--- src/rtl/host_link.sv ---
// Program loader and output capture for a small CPU: streams an image into program
// memory, releases the CPU, and queues its output. Define HOST_LINK_WATCHDOG_EN for the run watchdog.
module host_link #(
    parameter int                ADDR_W         = 8,
    parameter int                DATA_W         = 8,
    parameter int                FIFO_DEPTH     = 16,
    parameter logic [DATA_W-1:0] EXIT_CODE      = '1,
    parameter int                TIMEOUT_CYCLES = 10000
) (
    input  logic              clk,
    input  logic              reset,
    input  logic              start,
    input  logic              ld_valid,
    input  logic [DATA_W-1:0] ld_data,
    output logic              ld_ready,
    output logic              mem_we,
    output logic [ADDR_W-1:0] mem_addr,
    output logic [DATA_W-1:0] mem_wdata,
    output logic              cpu_run,
    input  logic [DATA_W-1:0] cpu_out,
    input  logic              cpu_out_on,
    output logic              out_valid,
    output logic [DATA_W-1:0] out_data,
    input  logic              out_ready,
    output logic              done,
    output logic              timeout,
    output logic              overflow
);
    localparam logic [2:0] ST_IDLE    = 3'd0;
    localparam logic [2:0] ST_LOAD    = 3'd1;
    localparam logic [2:0] ST_RUN     = 3'd2;
    localparam logic [2:0] ST_DONE    = 3'd3;
    localparam logic [2:0] ST_TIMEOUT = 3'd4;

    localparam int PTR_W = $clog2(FIFO_DEPTH);
    localparam int CNT_W = PTR_W + 1;

    if (FIFO_DEPTH < 2 || (FIFO_DEPTH & (FIFO_DEPTH - 1)) != 0 || TIMEOUT_CYCLES < 1) begin : g_param_check
        $error("host_link: FIFO_DEPTH must be a power of two >= 2 and TIMEOUT_CYCLES >= 1");
    end

    logic [2:0]        state_q, state_d;
    logic [ADDR_W-1:0] addr_q, addr_d;
    logic              mem_we_q;
    logic [ADDR_W-1:0] mem_addr_q;
    logic [DATA_W-1:0] mem_wdata_q;
    logic              cpu_run_q;
    logic              on_prev_q;
    logic [PTR_W-1:0]  wr_ptr_q, wr_ptr_d;
    logic [PTR_W-1:0]  rd_ptr_q, rd_ptr_d;
    logic [CNT_W-1:0]  count_q, count_d;
    logic              done_q, done_d;
    logic              timeout_q, timeout_d;
    logic              overflow_q, overflow_d;
    logic [DATA_W-1:0] fifo_mem [FIFO_DEPTH];

    logic in_run, xfer, evt, exit_evt, push_req, push, pop, full, wd_expire;

    assign in_run    = (state_q == ST_RUN);
    assign ld_ready  = (state_q == ST_LOAD);
    assign xfer      = ld_ready && ld_valid;
    // Only the rising edge of the strobe is an event, so a held strobe counts once.
    assign evt       = cpu_out_on && !on_prev_q;
    assign exit_evt  = in_run && evt && (cpu_out == EXIT_CODE);
    assign push_req  = in_run && evt && (cpu_out != EXIT_CODE);
    assign out_valid = (count_q != '0);
    assign pop       = out_valid && out_ready;
    assign full      = (count_q == CNT_W'(FIFO_DEPTH));
    assign push      = push_req && (!full || pop);

`ifdef HOST_LINK_WATCHDOG_EN
    localparam int WD_W = $clog2(TIMEOUT_CYCLES + 1);
    logic [WD_W-1:0] wd_cnt_q;

    always_ff @(posedge clk or posedge reset) begin
        if (reset) begin
            wd_cnt_q <= '0;
        end else if (in_run) begin
            wd_cnt_q <= wd_cnt_q + WD_W'(1);
        end else begin
            wd_cnt_q <= '0;
        end
    end

    assign wd_expire = in_run && (wd_cnt_q == WD_W'(TIMEOUT_CYCLES - 1));
`else
    assign wd_expire = 1'b0;
`endif

    always_comb begin
        state_d    = state_q;
        addr_d     = addr_q;
        wr_ptr_d   = wr_ptr_q;
        rd_ptr_d   = rd_ptr_q;
        count_d    = count_q;
        done_d     = done_q;
        timeout_d  = timeout_q;
        overflow_d = overflow_q;

        if (push) wr_ptr_d = wr_ptr_q + PTR_W'(1);
        if (pop)  rd_ptr_d = rd_ptr_q + PTR_W'(1);
        if (push && !pop) begin
            count_d = count_q + CNT_W'(1);
        end else if (pop && !push) begin
            count_d = count_q - CNT_W'(1);
        end
        if (push_req && full && !pop) overflow_d = 1'b1;

        // A new load wipes the capture queue and status, overriding any pop this cycle.
        case (state_q)
            ST_IDLE, ST_DONE, ST_TIMEOUT: begin
                if (start) begin
                    state_d    = ST_LOAD;
                    addr_d     = '0;
                    wr_ptr_d   = '0;
                    rd_ptr_d   = '0;
                    count_d    = '0;
                    done_d     = 1'b0;
                    timeout_d  = 1'b0;
                    overflow_d = 1'b0;
                end
            end
            ST_LOAD: begin
                if (xfer) begin
                    addr_d = addr_q + ADDR_W'(1);
                    if (addr_q == '1) state_d = ST_RUN;
                end
            end
            ST_RUN: begin
                if (exit_evt) begin
                    state_d = ST_DONE;
                    done_d  = 1'b1;
                end else if (wd_expire) begin
                    state_d   = ST_TIMEOUT;
                    timeout_d = 1'b1;
                end
            end
            default: state_d = ST_IDLE;
        endcase
    end

    always_ff @(posedge clk or posedge reset) begin
        if (reset) begin
            state_q     <= ST_IDLE;
            addr_q      <= '0;
            mem_we_q    <= 1'b0;
            mem_addr_q  <= '0;
            mem_wdata_q <= '0;
            cpu_run_q   <= 1'b0;
            on_prev_q   <= 1'b0;
            wr_ptr_q    <= '0;
            rd_ptr_q    <= '0;
            count_q     <= '0;
            done_q      <= 1'b0;
            timeout_q   <= 1'b0;
            overflow_q  <= 1'b0;
        end else begin
            state_q    <= state_d;
            addr_q     <= addr_d;
            mem_we_q   <= xfer;
            if (xfer) begin
                mem_addr_q  <= addr_q;
                mem_wdata_q <= ld_data;
            end
            // Held off for the first RUN cycle so the CPU starts after the final write lands.
            cpu_run_q  <= in_run && (state_d == ST_RUN);
            on_prev_q  <= cpu_out_on;
            wr_ptr_q   <= wr_ptr_d;
            rd_ptr_q   <= rd_ptr_d;
            count_q    <= count_d;
            done_q     <= done_d;
            timeout_q  <= timeout_d;
            overflow_q <= overflow_d;
        end
    end

    always_ff @(posedge clk) begin
        if (push) fifo_mem[wr_ptr_q] <= cpu_out;
    end

    assign out_data  = out_valid ? fifo_mem[rd_ptr_q] : '0;
    assign mem_we    = mem_we_q;
    assign mem_addr  = mem_addr_q;
    assign mem_wdata = mem_wdata_q;
    assign cpu_run   = cpu_run_q;
    assign done      = done_q;
    assign timeout   = timeout_q;
    assign overflow  = overflow_q;
endmodule

--- config.mk ---
export PLATFORM = ihp-sg13g2
export DESIGN_NAME = host_link
export DESIGN_NICKNAME = d
export VERILOG_FILES = /design/src/rtl/host_link.sv
export SDC_FILE = /design/constraint.sdc
export NUM_CORES = 1
export LEC_CHECK = 0
export CORE_MARGIN = 18
export CORE_UTILIZATION = 45
export CTS_BUF_LIST = sg13g2_buf_4 sg13g2_buf_8 sg13g2_buf_16
export DETAILED_ROUTE_END_ITERATION = 6
export DONT_BUFFER_PORTS = 1
export PLACE_DENSITY = 0.65
export SETUP_SLACK_MARGIN = 0.2
export SLEW_MARGIN = 20
export SYNTH_ARGS = -nofsm -noshare
export SYNTH_HDL_FRONTEND = slang
export SYNTH_SLANG_ARGS = --single-unit
--- constraint.sdc ---
create_clock -name clk -period 1.9 [get_ports clk]
set_input_delay 0.19 -clock clk [delete_from_list [all_inputs] [get_ports clk]]
set_output_delay 0.19 -clock clk [all_outputs]
set_load 0.03 [all_outputs]
==> results.json, run 1 <==
{
  "synth_xor_xnor_area_share_pct": 1.171,
  "antenna_cells": 0,
  "nWellTaps": 0,
  "fin_cells": 812,
  "antenna_found_initial": 0,
  "power_density_nw_per_um2": 735.8,
  "vdd_ir_drop_max_mv": 7.783,
  "tns_ns": 0,
  "finalSetupViolCount": 0,
  "path_common_cell": "mux4_1",
  "leakage_uw": 1.029,
  "path_delay_family": "multiplexers",
  "wl_per_cell_um": 33.23,
  "layout-drive-gt1-share_pct": 12.32,
  "grt_pass1_vias": 5263,
  "initial_utilization_pct": 46.13,
  "grt_overflow_total": 0,
  "cts_buffer_depth": 3,
  "routed_via_density": 6.150,
  "synthMuxAreaShare_pct": 28.31,
  "maxSlewHeadroom_pct": 83.01,
  "postPlaceCellArea_um2": 15370,
  "crit_type": "flop to primary output",
  "dr_wl_metal3_mm": 12.20,
  "port_buffers": 0,
  "cts_max_level": 5,
  "hold_start": "out_ready",
  "numCtsBuffers": 49,
  "pin_count": 53,
  "fp-row-count": 47,
  "slew_violations": 0,
  "finalCritPeriodShare_pct": 86.41,
  "wl_metal4_um": 356,
  "crit_path_max_incr_delay_ns": 0.25,
  "finClkSkew_ns": 0.008811,
  "cpMaxStageDelayCell": "dfrbpq_2",
  "seq_area_frac_synth_pct": 57.00,
  "dp_cells": 683,
  "crit_path_end_kind": "primary output",
  "finalNetCount": 823,
  "worstSetupStartpointType": "flop",
  "rsz0062_at_grt": "no",
  "ant_nets": 0,
  "hold_violations": 0,
  "r2r_start": "count_q[0]",
  "ys_ff_latch": 173,
  "drt-metal2-wl_mm": 14.43,
  "synth-simple-area-share_pct": 6.394,
  "cap_violations": 0,
  "gp_congestion": 0.5022,
  "dp_hpwl_mm": 17.52,
  "synth_comb_area_leader": "multiplexers",
  "arrival_ns": 1.45,
  "grt_max_degree": 17,
  "dieArea_um2": 47430,
  "drc_errors": 0,
  "holdPathEnd": "overflow",
  "final_area_um2": 17940,
  "cts.clk_slew.worst_paths_ns": 0.03,
  "worst_slew_pin_slew_ns": 0.4260,
  "syn-cell-area_um2": 14870,
  "area_growth_pct": 20.67,
  "drv_fanout": 1,
  "cp.required_ns": 1.71,
  "cts_tree": "done",
  "routed-via-count": 4994,
  "wirelength_mm": 26.98,
  "synth.distinct_cells": 33,
  "status": "finished, violations left",
  "design_power_total_uw": 13200,
  "initialDrtViolationCount": 303,
  "ff2ff_path_depth": 7,
  "r2r_slack_ns": 0.27,
  "synth_compound_area_share_pct": 1.585,
  "core_um2": 32230,
  "r2r_end": "fifo_mem[14][7]",
  "clock.fmax_mhz": 609.1,
  "path_max_fanout": 6,
  "mostFrequentLayoutCells": "dfrbpq_1, mux2_1, tiehi",
  "clkLatencyLatePin_ns": 0.38,
  "drtPass1Iterations": 4,
  "yosysWarnings": 1,
  "min_period_ns": 1.642,
  "clkSinkCount": 173,
  "syn_avg_cell_area_um2": 25.99,
  "fin_util_pct": 55.66,
  "cts_root_buffer": "buf_8",
  "grt_usage_pct": 7.434,
  "synth_cells": 572,
  "grt_pass1_wl_mm": 39.44,
  "synthFlopType": "dfrbpq_1",
  "failed_checks": "fanout limit",
  "crit_chain": "buf_2 -> buf_8 -> buf_1 -> mux4_1 -> mux4_1 -> and2_2",
  "min_path_type": "primary input to flop",
  "whs_path_depth": 3,
  "crit_buf_inv": 3,
  "die_w_um": 217.8,
  "final_common_cell": "dfrbpq_1",
  "die_h_um": 217.8
}
## synthesized netlist by cell type, types with 2 or more instances
library cell	number	area share, %
buf_2	15	0.92
nor2_1	26	1.3
o21ai_1	7	0.43
xnor2_1	4	0.39
mux2_1	148	18
a22oi_1	4	0.29
nand4_1	10	0.73
xor2_1	8	0.78
buf_8	17	2.7
nor2b_1	9	0.55
inv_1	14	0.51
and4_1	2	0.20
nand2_1	8	0.39
buf_4	2	0.20
buf_1	23	1.1
nor4_2	2	0.29
and3_1	2	0.17
dfrbpq_1	173	57
nand3_1	19	1.2
nor3_1	4	0.24
mux4_1	40	10
a21o_1	4	0.34
and2_1	15	0.92
a21oi_1	7	0.43
## power by group
group          switching (µW)  internal [µW]
sequential                558           6170
combinational             989           1750
clock                    1210           2520
## worst max-delay path by stage
stage                 from  slack (ns)  depth (start not counted)               to
4_1_cts        rd_ptr_q[0]        0.17                          4      out_data[1]
3_3_place_gp    state_q[2]        0.12                          6  fifo_mem[11][4]
6_report       rd_ptr_q[0]        0.26                          6      out_data[0]
2_1_floorplan  rd_ptr_q[2]        0.49                          5      out_data[1]
5_1_grt         count_q[0]        0.19                          7  fifo_mem[15][4]
3_5_place_dp    state_q[1]        0.08                          6   fifo_mem[0][5]
## metrics by stage
step                worst slack, ns  hold WS, ns
floorplan                    0.4948       0.2222
global placement             0.1227       0.2228
detailed placement          0.08086       0.2232
CTS                          0.1686      0.01727
global route                 0.1854      0.03323
finish                       0.2582      0.03741
## kinds of logic (layout without fill, tap and decap cells)
logic type                after synthesis  in the layout
AOI/OAI and AO/OA                      23             23
xor gates and xnor gates               12             12
buffers and inverters                  71            184
DFF                                   173            173
muxes                                 188            188
other                                   2            129
and+or+nand+nor                       103            103
## metal layers
metal   global-route usage, %  vias up  share of wire, %
Metal5                      0        -                 0
Metal3                  11.74       70                45
Metal2                  18.60     2346                53
Metal4                 0.1763        0               1.3
Metal1                      -     2578                 -
## area by class of cell
cell class              instances  area (µm²)
clock inverters                13       70.76
repair buffers                108        1290
fillers                      1609       14290
inverters                      14       76.20
tie cells                     129       936.2
multi-input cells             326        5585
flip-flops and latches        173        8481
clock buffers                  49        1504
## registers in the layout, summed over array words and instances (netlist names)
| name | cells |
|---|---|
| rd_ptr_q | 4 |
| wr_ptr_q | 4 |
| mem_addr | 8 |
| count_q | 5 |
| addr_q | 8 |
| cpu_run | 1 |
| state_q | 3 |
| fifo_mem | 128 |
| mem_wdata | 8 |
| overflow | 1 |
| mem_we | 1 |
| done | 1 |
| on_prev_q | 1 |
## timing repair
| action | 4_1_cts | 5_1_grt |
|---|---|---|
| endpoints found under the setup margin | 80 | 42 |
| setup buffers | 16 | 13 |
| resized for setup | 18 | 20 |
| pin swaps | 3 | 3 |
| gates cloned | 0 | 0 |
| endpoints found under the hold margin | 141 | 0 |
| hold buffers | 19 | 0 |
## tightest hold or removal path: cells and delay by family
family / cells / cell delay [ns]
and+or+nand+nor: 2 / 0.11
AOI/OAI and AO/OA: 1 / 0.06
No activity file was read; power rests on OpenSTA's default activity.
==> inputs of run 2 (changes only) <==
--- a/config.mk
+++ b/config.mk
@@ -5,6 +5,7 @@
 export SDC_FILE = /design/constraint.sdc
 export NUM_CORES = 1
 export LEC_CHECK = 0
+export ABC_AREA = 1
 export CORE_MARGIN = 18
 export CORE_UTILIZATION = 45
 export CTS_BUF_LIST = sg13g2_buf_4 sg13g2_buf_8 sg13g2_buf_16
==> results.json, run 2 <==
{
  "dieArea_um2": 46890,
  "power_density_nw_per_um2": 645.8,
  "maxSlewHeadroom_pct": 84.43,
  "antenna_cells": 0,
  "failed_checks": "fanout limit",
  "cts_max_level": 5,
  "ant_nets": 0,
  "grt_overflow_total": 0,
  "slew_violations": 0,
  "largest-register": "fifo_mem",
  "worst_slew_pin_slew_ns": 0.3905,
  "hold_violations": 0,
  "initial_utilization_pct": 45.87,
  "min_period_ns": 1.660,
  "yosysMostFrequentCell": "dfrbpq_1",
  "grt_pass1_vias": 6687,
  "cts_tree": "done",
  "arrival_ns": 1.47,
  "crit_path_end_kind": "primary output",
  "dp_cells": 1069,
  "rsz0062_at_grt": "yes",
  "clkSinkCount": 173,
  "synth.largest_area_cell": "dfrbpq_1",
  "die_h_um": 216.5,
  "wl_per_cell_um": 25.57,
  "drv_fanout": 1,
  "cp.required_ns": 1.71,
  "antenna_found_initial": 0,
  "cts.clk_slew.worst_paths_ns": 0.03,
  "finClkSkew_ns": 0.004336,
  "fill_cells": 1691,
  "tns_ns": 0,
  "routed-via-count": 6635,
  "wirelength_mm": 29.63,
  "syn-cell-area_um2": 14670,
  "initialDrtViolationCount": 269,
  "grt_usage_pct": 8.371,
  "holdWs_ns": 0.02102,
  "numCtsBuffers": 49,
  "pin_count": 53,
  "worstSetupStartpointType": "flop",
  "synthTopCellsByArea": "dfrbpq_1, o21ai_1, nand2_1",
  "path_max_fanout": 7,
  "min_path_type": "primary input to flop",
  "nWellTaps": 0,
  "layout-drive-gt1-share_pct": 11.39,
  "area_growth_pct": 24.46,
  "cap_violations": 0,
  "synth_top_area_share_pct": 57.78,
  "fp-row-count": 47,
  "largest_reg_flops": 128,
  "syn_avg_cell_area_um2": 16.48,
  "yosysWarnings": 1,
  "finalCritPeriodShare_pct": 87.35,
  "core_um2": 31980,
  "cts_buffer_depth": 3,
  "synth_cells": 890,
  "port_buffers": 0,
  "grt_max_degree": 17,
  "vdd_ir_drop_max_mv": 13.21,
  "dp_hpwl_mm": 22.23,
  "cts_root_buffer": "buf_8",
  "fin_cells": 1159,
  "die_w_um": 216.5,
  "crit_type": "flop to primary output",
  "seq_area_frac_synth_pct": 57.78,
  "drtPass1Iterations": 4,
  "ys_ff_latch": 173,
  "grt_pass1_wl_mm": 45.31,
  "finalNetCount": 1170,
  "leakage_uw": 0.9773,
  "status": "finished, violations left",
  "clock.fmax_mhz": 602.6,
  "drc_errors": 0,
  "synthFlopType": "dfrbpq_1",
  "synth_commonest_cells": "dfrbpq_1, nand2_1, o21ai_1, nand3_1, nand2b_1",
  "synth.distinct_cells": 30,
  "routed_via_density": 5.725,
  "finalSetupViolCount": 0,
  "clkLatencyLatePin_ns": 0.37,
  "gp_congestion": 0.5245,
  "mostFrequentLayoutCells": "nand2_1, dfrbpq_1, o21ai_1"
}
run 2: cell count changes after synthesis, moves of 28 or more:
cell	before	now
a21oi_1	7	46
inv_1	14	42
mux2_1	148	9
mux4_1	40	0
nand2_1	8	172
nand2b_1	1	66
nand3_1	19	91
o21ai_1	7	139
run 2: through the flow:
step / util [%] / setup slack (ns) / power (µW) / instance area (µm²)
2_1_floorplan: - / 0.5795 / 6701 / 15590
3_3_place_gp: 50.04 / 0.3384 / 7589 / 16000
3_5_place_dp: 50.04 / 0.3073 / 7598 / 16000
4_1_cts: 56.13 / 0.1860 / 11560 / 17950
5_1_grt: 57.08 / 0.09848 / 12250 / 18250
6_report: 57.08 / 0.2404 / 11790 / 18250
run 2: final timing paths:
kind                             endpoint  depth (start not counted)         from  slack, ns
max in group asynchronous    mem_wdata[4]                          3        reset       1.34
max                           out_data[2]                          8  rd_ptr_q[0]       0.24
min                        fifo_mem[5][6]                          2   cpu_out[6]       0.02
max reg2reg                fifo_mem[0][3]                         10   state_q[0]       0.34
min reg2reg                    state_q[2]                          1   state_q[1]       0.28
min in group asynchronous     wr_ptr_q[0]                          1        reset       0.11
run 2: per-layer routing:
layer | routed length, µm | global-route usage [%] | up-vias
Metal2 | 15070 | 20.43 | 3007
Metal3 | 13470 | 13.62 | 116
Metal4 | 1096 | 0.2053 | 0
Metal5 | 0 | 0 | -
Metal1 | - | - | 3512
run 2: area by class of cell:
type,count,area (µm²),share of cell area [%]
sequential,173,8479,46.45
multi-input combinational,621,5503,30.15
clock buffer,49,1504,8.240
timing repair buffer,130,1486,8.140
tie,129,936.2,5.129
inverter,44,275.8,1.511
clock inverter,13,70.76,0.3876
run 2: what timing repair did:
item	CTS	global route
cloned	0	0
hold endpoints to repair	15	1
gates resized for setup	44	21
setup buffers	1	15
pin swaps	9	22
endpoints found under the setup margin	8	11
hold buffers	11	1
run 2: critical path, stage by stage (launching register included):
cell      delay [ns]
dfrbpq_2        0.24
buf_8           0.11
buf_1           0.10
nand2b_1        0.06
nand3_1         0.11
nand3_1         0.07
nand3_1         0.15
a21oi_1         0.15
buf_8           0.11
run 2: logic make-up after synthesis:
family | synth area share (%)
other | 0.09897
flip-flops | 57.78
buffers and inverters | 4.936
multiplexers | 1.113
AND/OR/NAND/NOR | 23.20
AO/OA/AOI/OAI | 12.77
XOR/XNOR | 0.09897
run 2: power breakdown:
part	internal, µW	total [µW]	switching [µW]
clock network	2520	3730	1210
logic	1170	2610	1440
registers	5240	5450	213
total	8920	11800	2870
